[config.mk]
export PLATFORM = ihp-sg13g2
export DESIGN_NAME = glb_core_bank_arbiter_flat
export DESIGN_NICKNAME = d
export VERILOG_FILES = /design/src/rtl/glb_core_bank_arbiter_if.sv /design/src/rtl/glb_core_bank_arbiter.sv /design/src/flat_wrapper.sv
export SDC_FILE = /design/constraint.sdc
export NUM_CORES = 1
export LEC_CHECK = 0
export BUFFER_PORTS_ARGS = -buffer_cell sg13g2_buf_2
export CAP_MARGIN = 20
export CELL_PAD_IN_SITES_DETAIL_PLACEMENT = 0
export CELL_PAD_IN_SITES_GLOBAL_PLACEMENT = 1
export CORE_MARGIN = 24
export CORE_UTILIZATION = 33
export DETAILED_ROUTE_END_ITERATION = 10
export PLACE_DENSITY = 0.88
export RECOVER_POWER = 100
export SLEW_MARGIN = 5
export SYNTH_ARGS = -nofsm -noshare
export SYNTH_HDL_FRONTEND = slang
export SYNTH_SLANG_ARGS = --single-unit
[constraint.sdc]
create_clock -name clk -period 6.5 [get_ports clk]
set_clock_uncertainty 0.15 [all_clocks]
set_input_delay 0.325 -clock clk [delete_from_list [all_inputs] [get_ports clk]]
set_output_delay 0.325 -clock clk [all_outputs]
set_load 0.01 [all_outputs]
[src/rtl/glb_core_bank_arbiter_if.sv]
// Bundle of the processor/stream request ports, the bank port and the
// read-return ports shared by the GLB core bank arbiter and its requesters.
interface glb_core_bank_arbiter_if #(
  parameter int BANK_ADDR_WIDTH = 17,
  parameter int BANK_DATA_WIDTH = 64,
  parameter int BANK_STRB_WIDTH = 8
) ();
  logic                       cfg_strm_priority;

  logic                       proc_req_valid;
  logic                       proc_req_wr;
  logic [BANK_ADDR_WIDTH-1:0] proc_req_addr;
  logic [BANK_DATA_WIDTH-1:0] proc_req_wdata;
  logic [BANK_STRB_WIDTH-1:0] proc_req_wstrb;
  logic                       proc_req_ready;

  logic                       strm_req_valid;
  logic                       strm_req_wr;
  logic [BANK_ADDR_WIDTH-1:0] strm_req_addr;
  logic [BANK_DATA_WIDTH-1:0] strm_req_wdata;
  logic [BANK_STRB_WIDTH-1:0] strm_req_wstrb;
  logic                       strm_req_ready;

  logic                       bank_en;
  logic                       bank_wr;
  logic [BANK_ADDR_WIDTH-1:0] bank_addr;
  logic [BANK_DATA_WIDTH-1:0] bank_wdata;
  logic [BANK_STRB_WIDTH-1:0] bank_wstrb;
  logic [BANK_DATA_WIDTH-1:0] bank_rdata;

  logic                       proc_rd_valid;
  logic [BANK_DATA_WIDTH-1:0] proc_rd_data;
  logic                       strm_rd_valid;
  logic [BANK_DATA_WIDTH-1:0] strm_rd_data;

  // requester/bank side (drives requests and read data)
  modport master (
    output cfg_strm_priority,
    output proc_req_valid, proc_req_wr, proc_req_addr, proc_req_wdata, proc_req_wstrb,
    input  proc_req_ready,
    output strm_req_valid, strm_req_wr, strm_req_addr, strm_req_wdata, strm_req_wstrb,
    input  strm_req_ready,
    input  bank_en, bank_wr, bank_addr, bank_wdata, bank_wstrb,
    output bank_rdata,
    input  proc_rd_valid, proc_rd_data, strm_rd_valid, strm_rd_data
  );

  // arbiter side
  modport slave (
    input  cfg_strm_priority,
    input  proc_req_valid, proc_req_wr, proc_req_addr, proc_req_wdata, proc_req_wstrb,
    output proc_req_ready,
    input  strm_req_valid, strm_req_wr, strm_req_addr, strm_req_wdata, strm_req_wstrb,
    output strm_req_ready,
    output bank_en, bank_wr, bank_addr, bank_wdata, bank_wstrb,
    input  bank_rdata,
    output proc_rd_valid, proc_rd_data, strm_rd_valid, strm_rd_data
  );
endinterface

[src/rtl/glb_core_bank_arbiter.sv]
// GLB core bank arbiter: one bank access per cycle shared between the
// processor path and the stream path, with a read-tag pipeline that routes
// returning bank data to the requester that issued the read.
//
// Arbitration state (no other FSM):
//   state      | meaning
//   GRANT_PROC | last accepted request came from the processor path
//   GRANT_STRM | last accepted request came from the stream path (reset)
module glb_core_bank_arbiter #(
  parameter int BANK_ADDR_WIDTH = 17,
  parameter int BANK_DATA_WIDTH = 64,
  parameter int BANK_STRB_WIDTH = 8,
  parameter int BANK_RD_LATENCY = 2
) (
  input logic                   clk,
  input logic                   reset,
  glb_core_bank_arbiter_if.slave bus
);

  typedef enum logic {
    GRANT_PROC = 1'b0,
    GRANT_STRM = 1'b1
  } grant_e;

  grant_e                     last_grant;
  logic                       proc_win;
  logic                       strm_win;
  logic                       accept;

  logic                       bank_en_q;
  logic                       bank_wr_q;
  logic [BANK_ADDR_WIDTH-1:0] bank_addr_q;
  logic [BANK_DATA_WIDTH-1:0] bank_wdata_q;
  logic [BANK_STRB_WIDTH-1:0] bank_wstrb_q;
  logic                       issue_is_proc_q;

  logic [BANK_RD_LATENCY-1:0] tag_valid;
  logic [BANK_RD_LATENCY-1:0] tag_proc;
  logic                       tag_in_valid;

  // Grant decision; readies are held low while reset is asserted so that
  // no handshake completes against a block that is being cleared.
  always_comb begin
    proc_win = 1'b0;
    strm_win = 1'b0;
    if (!reset) begin
      if (bus.proc_req_valid && bus.strm_req_valid) begin
        if (bus.cfg_strm_priority) begin
          strm_win = 1'b1;
        end else if (last_grant == GRANT_STRM) begin
          proc_win = 1'b1;
        end else begin
          strm_win = 1'b1;
        end
      end else begin
        proc_win = bus.proc_req_valid;
        strm_win = bus.strm_req_valid;
      end
    end
  end

  assign accept             = proc_win | strm_win;
  assign bus.proc_req_ready = proc_win;
  assign bus.strm_req_ready = strm_win;

  // Register the winning request onto the bank; fields hold when idle.
  always_ff @(posedge clk or posedge reset) begin
    if (reset) begin
      last_grant      <= GRANT_STRM;
      bank_en_q       <= 1'b0;
      bank_wr_q       <= 1'b0;
      bank_addr_q     <= '0;
      bank_wdata_q    <= '0;
      bank_wstrb_q    <= '0;
      issue_is_proc_q <= 1'b0;
    end else begin
      bank_en_q <= accept;
      if (strm_win) begin
        last_grant      <= GRANT_STRM;
        bank_wr_q       <= bus.strm_req_wr;
        bank_addr_q     <= bus.strm_req_addr;
        bank_wdata_q    <= bus.strm_req_wdata;
        bank_wstrb_q    <= bus.strm_req_wstrb;
        issue_is_proc_q <= 1'b0;
      end else if (proc_win) begin
        last_grant      <= GRANT_PROC;
        bank_wr_q       <= bus.proc_req_wr;
        bank_addr_q     <= bus.proc_req_addr;
        bank_wdata_q    <= bus.proc_req_wdata;
        bank_wstrb_q    <= bus.proc_req_wstrb;
        issue_is_proc_q <= 1'b1;
      end
    end
  end

  assign bus.bank_en    = bank_en_q;
  assign bus.bank_wr    = bank_wr_q;
  assign bus.bank_addr  = bank_addr_q;
  assign bus.bank_wdata = bank_wdata_q;
  assign bus.bank_wstrb = bank_wstrb_q;

  // A read enters the tag pipe in the cycle it is on the bank, so the last
  // stage lines up with bank_rdata BANK_RD_LATENCY cycles later.
  assign tag_in_valid = bank_en_q & ~bank_wr_q;

  // Tag shift register tracking which requester owns each in-flight read.
  always_ff @(posedge clk or posedge reset) begin
    if (reset) begin
      tag_valid <= '0;
      tag_proc  <= '0;
    end else begin
      tag_valid[0] <= tag_in_valid;
      tag_proc[0]  <= issue_is_proc_q;
      for (int i = 1; i < BANK_RD_LATENCY; i++) begin
        tag_valid[i] <= tag_valid[i-1];
        tag_proc[i]  <= tag_proc[i-1];
      end
    end
  end

  assign bus.proc_rd_valid = tag_valid[BANK_RD_LATENCY-1] &  tag_proc[BANK_RD_LATENCY-1];
  assign bus.strm_rd_valid = tag_valid[BANK_RD_LATENCY-1] & ~tag_proc[BANK_RD_LATENCY-1];
  assign bus.proc_rd_data  = reset ? '0 : bus.bank_rdata;
  assign bus.strm_rd_data  = reset ? '0 : bus.bank_rdata;

endmodule

[src/flat_wrapper.sv]
// flat-port wrapper written by rule: the top's interface ports become plain ports
module glb_core_bank_arbiter_flat 
#(
  parameter int BANK_ADDR_WIDTH = 17,
  parameter int BANK_DATA_WIDTH = 64,
  parameter int BANK_STRB_WIDTH = 8,
  parameter int BANK_RD_LATENCY = 2
)
  (clk, reset, bus_cfg_strm_priority, bus_proc_req_valid, bus_proc_req_wr, bus_proc_req_addr, bus_proc_req_wdata, bus_proc_req_wstrb, bus_proc_req_ready, bus_strm_req_valid, bus_strm_req_wr, bus_strm_req_addr, bus_strm_req_wdata, bus_strm_req_wstrb, bus_strm_req_ready, bus_bank_en, bus_bank_wr, bus_bank_addr, bus_bank_wdata, bus_bank_wstrb, bus_bank_rdata, bus_proc_rd_valid, bus_proc_rd_data, bus_strm_rd_valid, bus_strm_rd_data);
  glb_core_bank_arbiter_if #(.BANK_ADDR_WIDTH(BANK_ADDR_WIDTH), .BANK_DATA_WIDTH(BANK_DATA_WIDTH), .BANK_STRB_WIDTH(BANK_STRB_WIDTH)) bus_i ();
  input logic clk;
  input logic reset;
  input wire logic [$bits(bus_i.cfg_strm_priority)-1:0] bus_cfg_strm_priority;
  input wire logic [$bits(bus_i.proc_req_valid)-1:0] bus_proc_req_valid;
  input wire logic [$bits(bus_i.proc_req_wr)-1:0] bus_proc_req_wr;
  input wire logic [$bits(bus_i.proc_req_addr)-1:0] bus_proc_req_addr;
  input wire logic [$bits(bus_i.proc_req_wdata)-1:0] bus_proc_req_wdata;
  input wire logic [$bits(bus_i.proc_req_wstrb)-1:0] bus_proc_req_wstrb;
  output wire logic [$bits(bus_i.proc_req_ready)-1:0] bus_proc_req_ready;
  input wire logic [$bits(bus_i.strm_req_valid)-1:0] bus_strm_req_valid;
  input wire logic [$bits(bus_i.strm_req_wr)-1:0] bus_strm_req_wr;
  input wire logic [$bits(bus_i.strm_req_addr)-1:0] bus_strm_req_addr;
  input wire logic [$bits(bus_i.strm_req_wdata)-1:0] bus_strm_req_wdata;
  input wire logic [$bits(bus_i.strm_req_wstrb)-1:0] bus_strm_req_wstrb;
  output wire logic [$bits(bus_i.strm_req_ready)-1:0] bus_strm_req_ready;
  output wire logic [$bits(bus_i.bank_en)-1:0] bus_bank_en;
  output wire logic [$bits(bus_i.bank_wr)-1:0] bus_bank_wr;
  output wire logic [$bits(bus_i.bank_addr)-1:0] bus_bank_addr;
  output wire logic [$bits(bus_i.bank_wdata)-1:0] bus_bank_wdata;
  output wire logic [$bits(bus_i.bank_wstrb)-1:0] bus_bank_wstrb;
  input wire logic [$bits(bus_i.bank_rdata)-1:0] bus_bank_rdata;
  output wire logic [$bits(bus_i.proc_rd_valid)-1:0] bus_proc_rd_valid;
  output wire logic [$bits(bus_i.proc_rd_data)-1:0] bus_proc_rd_data;
  output wire logic [$bits(bus_i.strm_rd_valid)-1:0] bus_strm_rd_valid;
  output wire logic [$bits(bus_i.strm_rd_data)-1:0] bus_strm_rd_data;
  assign bus_i.cfg_strm_priority = bus_cfg_strm_priority;
  assign bus_i.proc_req_valid = bus_proc_req_valid;
  assign bus_i.proc_req_wr = bus_proc_req_wr;
  assign bus_i.proc_req_addr = bus_proc_req_addr;
  assign bus_i.proc_req_wdata = bus_proc_req_wdata;
  assign bus_i.proc_req_wstrb = bus_proc_req_wstrb;
  assign bus_proc_req_ready = bus_i.proc_req_ready;
  assign bus_i.strm_req_valid = bus_strm_req_valid;
  assign bus_i.strm_req_wr = bus_strm_req_wr;
  assign bus_i.strm_req_addr = bus_strm_req_addr;
  assign bus_i.strm_req_wdata = bus_strm_req_wdata;
  assign bus_i.strm_req_wstrb = bus_strm_req_wstrb;
  assign bus_strm_req_ready = bus_i.strm_req_ready;
  assign bus_bank_en = bus_i.bank_en;
  assign bus_bank_wr = bus_i.bank_wr;
  assign bus_bank_addr = bus_i.bank_addr;
  assign bus_bank_wdata = bus_i.bank_wdata;
  assign bus_bank_wstrb = bus_i.bank_wstrb;
  assign bus_i.bank_rdata = bus_bank_rdata;
  assign bus_proc_rd_valid = bus_i.proc_rd_valid;
  assign bus_proc_rd_data = bus_i.proc_rd_data;
  assign bus_strm_rd_valid = bus_i.strm_rd_valid;
  assign bus_strm_rd_data = bus_i.strm_rd_data;
  glb_core_bank_arbiter #(.BANK_ADDR_WIDTH(BANK_ADDR_WIDTH), .BANK_DATA_WIDTH(BANK_DATA_WIDTH), .BANK_STRB_WIDTH(BANK_STRB_WIDTH), .BANK_RD_LATENCY(BANK_RD_LATENCY)) u_core (.clk(clk), .reset(reset), .bus(bus_i));
endmodule
Word-level counts from Yosys, hierarchy flattened
Index checks and enable logic that the tools add are counted.
- output and inout bits: 223
- logic and storage cells: 38
- input port bits: 249
- bits in registers: 97
- reductions and logical operators: 2
- muxes and demuxes: 21
- bitwise logic cells: 6
- operator list (operator ; number):
    64-bit 2-to-1 mux ; 3
    17-bit 2-to-1 mux ; 2
    8-bit 2-to-1 mux ; 2
    1-bit 2-to-1 mux ; 14
    1-bit bitwise AND ; 3
    1-bit NOT ; 2
    2-bit nonzero test ; 1
    1-bit logical AND ; 1
    1-bit bitwise OR ; 1

Logic depth before layout (Yosys ltp)
Gate-level depths: netlist (run 1).
- word-level depth: 6
- gate-level depth with buffers: 9
- depth with buffers taken out: 5

Worst setup path before layout (run 1)
No wires, ideal clock.
- path type: input-to-reg
- from: input port reset
- to: register u_core.bank_addr_q[7], in the netlist u_core.bus.bank_addr[7]
- data required time: 6224 ps
- cell stages on the path: 7
- buffers on the path: 3
- slack: 3832 ps
- arrival: 2392 ps
- library setup time: 126 ps
- cell sequence: buf_4 -> inv_1 -> o21ai_1 -> buf_2 -> buf_2 -> a21oi_1 -> a22oi_1
- longest elaborated chain between the ends: 2
- elaborated cells on any way between the ends: 4
- those cells by class: 3 x mux; 1 x reduce/logical
- ends and longest elaborated chain (item ; line ; source):
    start, declared ; flat_wrapper.sv:12 ; input logic reset;
    1-bit 2-to-1 mux ; glb_core_bank_arbiter.sv:46 ; if (!reset) begin
    17-bit 2-to-1 mux / 2-bit nonzero test (equally long branches) ; - ;
    end signal, assigned ; glb_core_bank_arbiter.sv:81 ; bank_addr_q <= bus.strm_req_addr;
    end signal, assigned ; glb_core_bank_arbiter.sv:88 ; bank_addr_q <= bus.proc_req_addr;
    end, declared ; glb_core_bank_arbiter.sv:32 ; logic [BANK_ADDR_WIDTH-1:0] bank_addr_q;
Parallel ways exist; a longest one is shown, timed or not.
A chain may end at the register's enable or synchronous reset.

Worst setup path after layout (run 1)
- from: register u_core.last_grant
- to: register u_core.bank_addr_q[5], in the netlist u_core.bus.bank_addr[5]
- longest elaborated chain between the ends: 5
- elaborated cells on any way between the ends: 10
- those cells by class: 9 x mux; 1 x reduce/logical
- ends and longest elaborated chain (item ; line ; source):
    start, declared ; glb_core_bank_arbiter.sv:25 ; grant_e last_grant;
    start signal, assigned ; glb_core_bank_arbiter.sv:69 ; last_grant <= GRANT_STRM;
    start signal, assigned ; glb_core_bank_arbiter.sv:79 ; last_grant <= GRANT_STRM;
    start signal, assigned ; glb_core_bank_arbiter.sv:86 ; last_grant <= GRANT_PROC;
    1-bit 2-to-1 mux ; glb_core_bank_arbiter.sv:50 ; end else if (last_grant == GRANT_STRM) begin
    1-bit 2-to-1 mux ; glb_core_bank_arbiter.sv:48 ; if (bus.cfg_strm_priority) begin
    1-bit 2-to-1 mux ; glb_core_bank_arbiter.sv:47 ; if (bus.proc_req_valid && bus.strm_req_valid) begin
    1-bit 2-to-1 mux ; glb_core_bank_arbiter.sv:46 ;
    17-bit 2-to-1 mux / 2-bit nonzero test (equally long branches) ; - ;
Parallel ways exist; a longest one is shown, timed or not.

==> summary.txt, run 1 <==
CTS clk-pin slew, worst paths -> 0.03 ns
Vias in the first global route -> 6235
CTS Buf Count -> 17
Routed vias -> 5994
Final hold viol count -> 0
Crit. End Element -> flip-flop
Initial Util -> 33.80%
Placed Area -> 0.01367 mm^2
CTS tree -> built
Router iterations before antenna repair -> 4
Antenna cells -> 0
Outcome -> finished, violations left
Crit path from -> u_core.last_grant
Post-synthesis sequential area ratio -> 47.44%
Worst Setup EP -> u_core.bus.bank_addr[5]
Synth Register Bits -> 97
Post-CTS Hold Fix Bufs -> 0
Syn avg cell area -> 15.39 um^2
Pleak -> 1.036 uW
First-pass GRT wire length -> 51770 um
Finish-stage setup viols -> 0
# IOs -> 472
Worst-Skew Late Latency -> 0.31 ns
Most frequent cells in the layout -> buf_1 (305), buf_2 (247), inv_1 (111)
Post-CTS Setup Inserts -> 0
Synth Cell Area -> 0.01002 mm^2
Highest achievable clock rate -> 0.5007 GHz
Req. time, crit path -> 6.53 ns
Design Area, Final -> 0.01412 mm^2
WL/cell -> 34.23 um
H-tree Lvls -> 4
Gr ovfl total -> 0
CP Launch Type -> flip-flop
Most common cell after layout, fill and taps aside -> buf_1
Unrepaired setup endpoints after global routing -> false
Share of cells above drive strength 1 -> 26.58%
CTS resizes -> 0
PD cells -> 125.2 mW/mm^2
Terminus of the critical flop-to-flop path -> u_core.bus.bank_addr[5]
Dpl ws -> 4.185 ns
Final ANT Viol Nets -> 0
Drt initial violations -> 275
TAP cells -> 0
Setup TNS -> 0 ns
Maximum fanout along the worst path -> 8
Worst relative slew slack -> 85.30%
Max clock buf depth -> 2
Syn Inst Count -> 651
Pins over their fanout limit -> 1
Tmin final -> 1.997 ns
Total routed wirelength -> 38890 um
R2R Path Start -> u_core.last_grant
Slew @ Worst Pin -> 0.3686 ns
Die Y-Extent -> 222.2 um
Sink Count -> 97
Tcrit/Tclk final -> 30.73%
GPL Wtd Cong -> 0.7220
R2R depth -> 10
R2r setup slk -> 4.50 ns
Die Wd -> 222.2 um
Util after Layout -> 47.65%
WHS -> 0.03404 ns
Pin count of the biggest net entering global routing -> 17
Distinct cells, synth -> 18
Worst path arrival time -> 2.03 ns
PortBufs -> 471
Layout area overhead -> 40.96%
Max VDD drop -> 1780 uV
Failing checks -> max-fanout violations
Final worst setup slack -> 4.503 ns
Row cnt -> 45
Final Max Slew Viols -> 0
Gr usage total -> 9.884%
Vias per Instance -> 5.276
Warnings, synthesis -> 1
Nets -> 1372
Max-cap viol count -> 0
CP Class -> reg2reg
Final HPWL DP -> 34020 um
Root buffer cell -> buf_8
Hold depth -> 3
Syn nets -> 900
Core area -> 0.02964 mm^2
Worst hold path type -> in2reg
Initial antenna violation count -> 0
DRC -> 0
Die area -> 0.04939 mm^2
## report_power, final
group          switching, uW  internal, uW
clock                    191           376
sequential              24.1           882
combinational            167           126
## sequential cells by signal, indices dropped and copies added (netlist names)
name / flops
u_core.tag_proc: 2
u_core.bus.bank_wr: 1
u_core.issue_is_proc_q: 1
u_core.bus.bank_wdata: 64
u_core.tag_valid: 2
u_core.last_grant: 1
u_core.bus.bank_en: 1
u_core.bus.bank_addr: 17
u_core.bus.bank_wstrb: 8
## worst max-delay path: stages (launching register included)
cell and delay, ns:
dfrbpq_1 0.19, nor2_1 0.08, a21o_1 0.23, inv_8 0.05
buf_1 0.17, buf_1 0.23, buf_1 0.23, buf_1 0.18
buf_1 0.19, a21oi_1 0.11, a22oi_1 0.07
## how the worst min path moves through the flow
stage,to,startpoint,slack (ns)
4_1_cts,u_core.bus.bank_wdata[48],bus_proc_req_wdata[48],0.02
6_report,u_core.bus.bank_wdata[1],bus_proc_req_wdata[1],0.03
3_3_place_gp,u_core.tag_proc[1],u_core.tag_proc[0],0.03
3_5_place_dp,u_core.tag_proc[1],u_core.tag_proc[0],0.04
5_1_grt,u_core.bus.bank_wdata[55],bus_proc_req_wdata[55],0.002
2_1_floorplan,u_core.tag_proc[1],u_core.tag_proc[0],0.03
## layer usage
metal / GRT usage [%] / routed length, um / vias to the layer above
Metal1: - / - / 3086
Metal2: 22.39 / 18240 / 2750
Metal3: 16.74 / 18780 / 134
Metal4: 0.6655 / 1425 / 24
Metal5: 0.3419 / 446 / -
## final cells by class
type,instances,area (um^2)
clock buffers,17,749.3
flip-flops and latches,97,4752
fillers,1946,15510
inverters,97,540.7
repair buffers,565,4667
multi-input cells,345,3333
clock inverters,15,81.65
## synthesized netlist by cell type
master	count	area (um^2)
dfrbpq_1	97	4752
inv_1	96	522.5
a22oi_1	90	976.4
nand2_1	90	653.2
buf_1	71	515.3
a21oi_2	70	1016
nor2b_1	67	607.8
buf_2	28	254.0
a21oi_1	22	199.6
buf_16	8	362.9
buf_4	4	58.06
o21ai_1	2	18.14
a21o_1	1	12.70
and2_1	1	9.072
buf_8	1	23.59
inv_8	1	18.14
nand2b_1	1	9.072
nor2_1	1	7.258
## per-stage QoR
stage	std cells	power (uW)
floorplan	651	1067
global placement	1091	1229
detailed placement	1091	1233
CTS	1123	1808
global route	1136	1837
finish	1136	1768
## logic make-up (layout without fill, tap and decap cells)
kind of cell           count (synthesis)  after routing  share of synthesized area [%]
AOI/OAI and AO/OA                    185            185                          22.19
and+or+nand+nor                      160            160                          12.84
DFF                                   97             97                          47.44
buffers and inverters                209            694                          17.52
Power figures use the tool's default switching activity.
==> run 2, diff against run 1 <==
- CORE_UTILIZATION: 33 -> 27
- PLACE_DENSITY: 0.88 -> 0.76
- clock period: 6.5 -> 1.7 ns (I/O delays scaled with it)
==> run 2 against run 1 <==
Compared with the run above:
- the run still ends with max-fanout violations unresolved
- first-iteration DRC count is 75% higher
- sequential share of layout area is 5.9 points lower
- worst hold slack better by 0.0043 ns
- critical path depth is 1 lower
- setup slack worse by 4.4 ns
- critical path type is now in2reg
- critical endpoint unchanged
- largest power group unchanged
==> summary.txt, run 2 (same netlist as run 1, synthesis figures left out) <==
CTS clk-pin slew, worst paths -> 0.03 ns (about the same)
Logic gate share of total power -> 20.3% (+3.7 points)
Die area -> 0.05791 mm^2 (+17%)
Multi-input gate area -> 0.003302 mm^2 (-0.93%)
Crit. End Element -> flip-flop
Pleak -> 1.334 uW (+29%)
Crit path depth -> 9 (-1)
Antenna cells -> 0 (unchanged)
Int Pwr -> 5534 uW (+300%)
Finished Layout Cells -> 1332 (+17%)
PD cells -> 415.2 mW/mm^2 (+230%)
Fill count -> 2278 (+17%)
Tmin final -> 1.611 ns
Worst hold path type -> in2reg
Die Wd -> 240.6 um (+8.3%)
CTS tree -> built
CTS Buf Count -> 17 (unchanged)
R2R depth -> 7 (-3)
Unrepaired setup endpoints after global routing -> false
Sw Share -> 22.09% (+0.45 points)
Switching pwr -> 1570 uW (+310%)
CP peak stage delay -> 0.40 ns (+0.17 ns)
GRT Max-Usage Layer -> Metal2
WL/cell -> 33.90 um (-0.96%)
Initial antenna violation count -> 0 (unchanged)
Layout area overhead -> 70.79%
Metal3 Track Usage GR -> 16.08% (-0.66 points)
Finish-stage setup viols -> 0 (unchanged)
Hold depth -> 4 (+1)
Router iterations before antenna repair -> 4 (unchanged)
Worst path cell trace -> dlygate4sd3_1, buf_1, o21ai_1, buf_4, buf_2, buf_2, a21oi_2, a22oi_1, dlygate4sd3_1
CP Launch Type -> primary input
Worst relative slew slack -> 89.77% (+4.5 points)
Outcome -> finished, violations left
Total routed wirelength -> 45160 um (+16%)
Pin count of the biggest net entering global routing -> 17 (unchanged)
Req. time, crit path -> 1.74 ns (-4.79 ns)
GPL Wtd Cong -> 0.6991 (-3.2%)
Reg area -> 0.004752 mm^2 (unchanged)
Maximum fanout along the worst path -> 8 (unchanged)
Nets -> 1568 (+14%)
Initial Util -> 27.54% (-6.3 points)
Worst-Skew Late Latency -> 0.31 ns (about the same)
First-pass GRT wire length -> 62930 um (+22%)
Most frequent cells in the layout -> buf_1 (319), buf_2 (255), dlygate4sd3_1 (184)
Slew @ Worst Pin -> 0.2566 ns (-0.1120 ns)
Max VDD drop -> 5808 uV (+230%)
TAP cells -> 0 (unchanged)
Post-CTS Setup Inserts -> 0 (unchanged)
Failing checks -> max-fanout violations
Drt initial violations -> 481 (+75%)
Worst path arrival time -> 1.65 ns (-0.38 ns)
Root buffer cell -> buf_8
Vias in the first global route -> 7315 (+17%)
Die Y-Extent -> 240.6 um (+8.3%)
PortBufs -> 471 (unchanged)
Share of cells above drive strength 1 -> 23.12% (-3.5 points)
Largest register FFs -> 64 (unchanged)
Row cnt -> 50 (+11%)
Delay-heaviest family, CP -> buffers and inverters
Core area -> 0.03638 mm^2 (+23%)
DRC -> 0 (unchanged)
Slowest cell on the critical path -> dlygate4sd3_1
Placed cells -> 1116 (+2.3%)
H-tree Lvls -> 4 (unchanged)
Buf+Inv Stages, Crit Path -> 6 (unchanged)
Metal2 Usage GRT -> 24.09% (+1.7 points)
Max clock buf depth -> 2 (unchanged)
Setup TNS -> 0 ns (unchanged)
Highest achievable clock rate -> 0.6205 GHz
Final Max Slew Viols -> 0 (unchanged)
# IOs -> 472 (unchanged)
Total power -> 7105 uW (+300%)
Metal4 GRT Util -> 0.7185% (+0.053 points)
Tcrit/Tclk final -> 94.79%
Clock power share -> 30.8% (-1.3 points)
Flop pwr share -> 48.9% (-2.4 points)
Max-cap viol count -> 0 (unchanged)
Final HPWL DP -> 35230 um (+3.6%)
CP Class -> in2reg
Gr ovfl total -> 0 (unchanged)
Gr usage total -> 10.04% (+0.15 points)
Vias per Instance -> 5.342 (+1.2%)
Sink Count -> 97 (unchanged)
Routed vias -> 7115 (+19%)
Final ANT Viol Nets -> 0 (unchanged)
Final hold viol count -> 0 (unchanged)
Most common cell after layout, fill and taps aside -> buf_1
Pins over their fanout limit -> 1 (unchanged)
==> run 2: changes by cell type in the layout (fill, tap and decap cells not counted) <==
cell / before / now
a21o_1: 1 / 0
a21o_2: 0 / 1
a21oi_1: 55 / 61
a21oi_2: 37 / 31
buf_1: 305 / 319
buf_2: 247 / 255
buf_4: 0 / 2
buf_8: 1 / 2
dlygate4sd3_1: 13 / 184
==> run 2: power groups by stage <==
stage | Sequential, uW | Combinational [uW] | Clock, uW
4_1_cts | 3470 | 1540 | 2260
5_1_grt | 3500 | 1560 | 2320
3_3_place_gp | 3490 | 1250 | 0
6_report | 3470 | 1440 | 2190
3_5_place_dp | 3490 | 1250 | 0
2_1_floorplan | 3540 | 528 | 0
==> run 2: metal layers <==
| layer | vias up | wire length, um |
|---|---|---|
| Metal1 | 3489 | - |
| Metal2 | 3364 | 22120 |
| Metal3 | 256 | 20650 |
| Metal4 | 6 | 2234 |
| Metal5 | - | 155 |
==> run 2: layout make-up <==
type,instances,area share (%)
repair buffers,761,44.92
clock buffers,17,4.379
flip-flops and latches,97,27.77
multi-input cells,345,19.30
clock inverters,15,0.4772
inverters,97,3.160
==> run 2: final timing paths <==
| kind | endpoint | from | slack [ns] |
|---|---|---|---|
| max | u_core.bus.bank_addr[5] | bus_proc_req_valid | 0.09 |
| min | u_core.bus.bank_addr[1] | bus_strm_req_valid | 0.04 |
| max reg2reg | u_core.bus.bank_addr[5] | u_core.last_grant | 0.14 |
| min reg2reg | u_core.tag_proc[1] | u_core.tag_proc[0] | 0.04 |
| max in group asynchronous | u_core.bus.bank_wdata[63] | reset | 0.62 |
| min in group asynchronous | u_core.issue_is_proc_q | reset | 0.24 |
==> run 2: through the flow <==
| stage | cell area [um^2] | utilization [%] | hold slack (ns) | setup WS (ns) |
|---|---|---|---|---|
| after floorplan | 10020 | - | 0.03358 | 0.006928 |
| after detailed placement | 13910 | 38.24 | 0.03422 | 0.2395 |
| after global routing | 17110 | 47.04 | 0.02449 | 0.03326 |
| after CTS | 17750 | 48.78 | 0.02530 | 0.02487 |
| after global placement | 13910 | 38.24 | 0.03440 | 0.2975 |
| final | 17110 | 47.04 | 0.03831 | 0.08851 |
==> run 2: worst register-to-register path: cells and delay by family, from the launching register on <==
kind | cells | stage delay [ns]
and+or+nand+nor | 2 | 0.15
DFF | 1 | 0.18
AOI/OAI and AO/OA | 2 | 0.32
buffers and inverters | 3 | 0.65
==> run 2: timing repair <==
| action | CTS | global route |
|---|---|---|
| hold endpoints to repair | 93 | 0 |
| gates resized for setup | 0 | 3 |
| hold buffers | 184 | 0 |
| endpoints found under the setup margin | 0 | 9 |
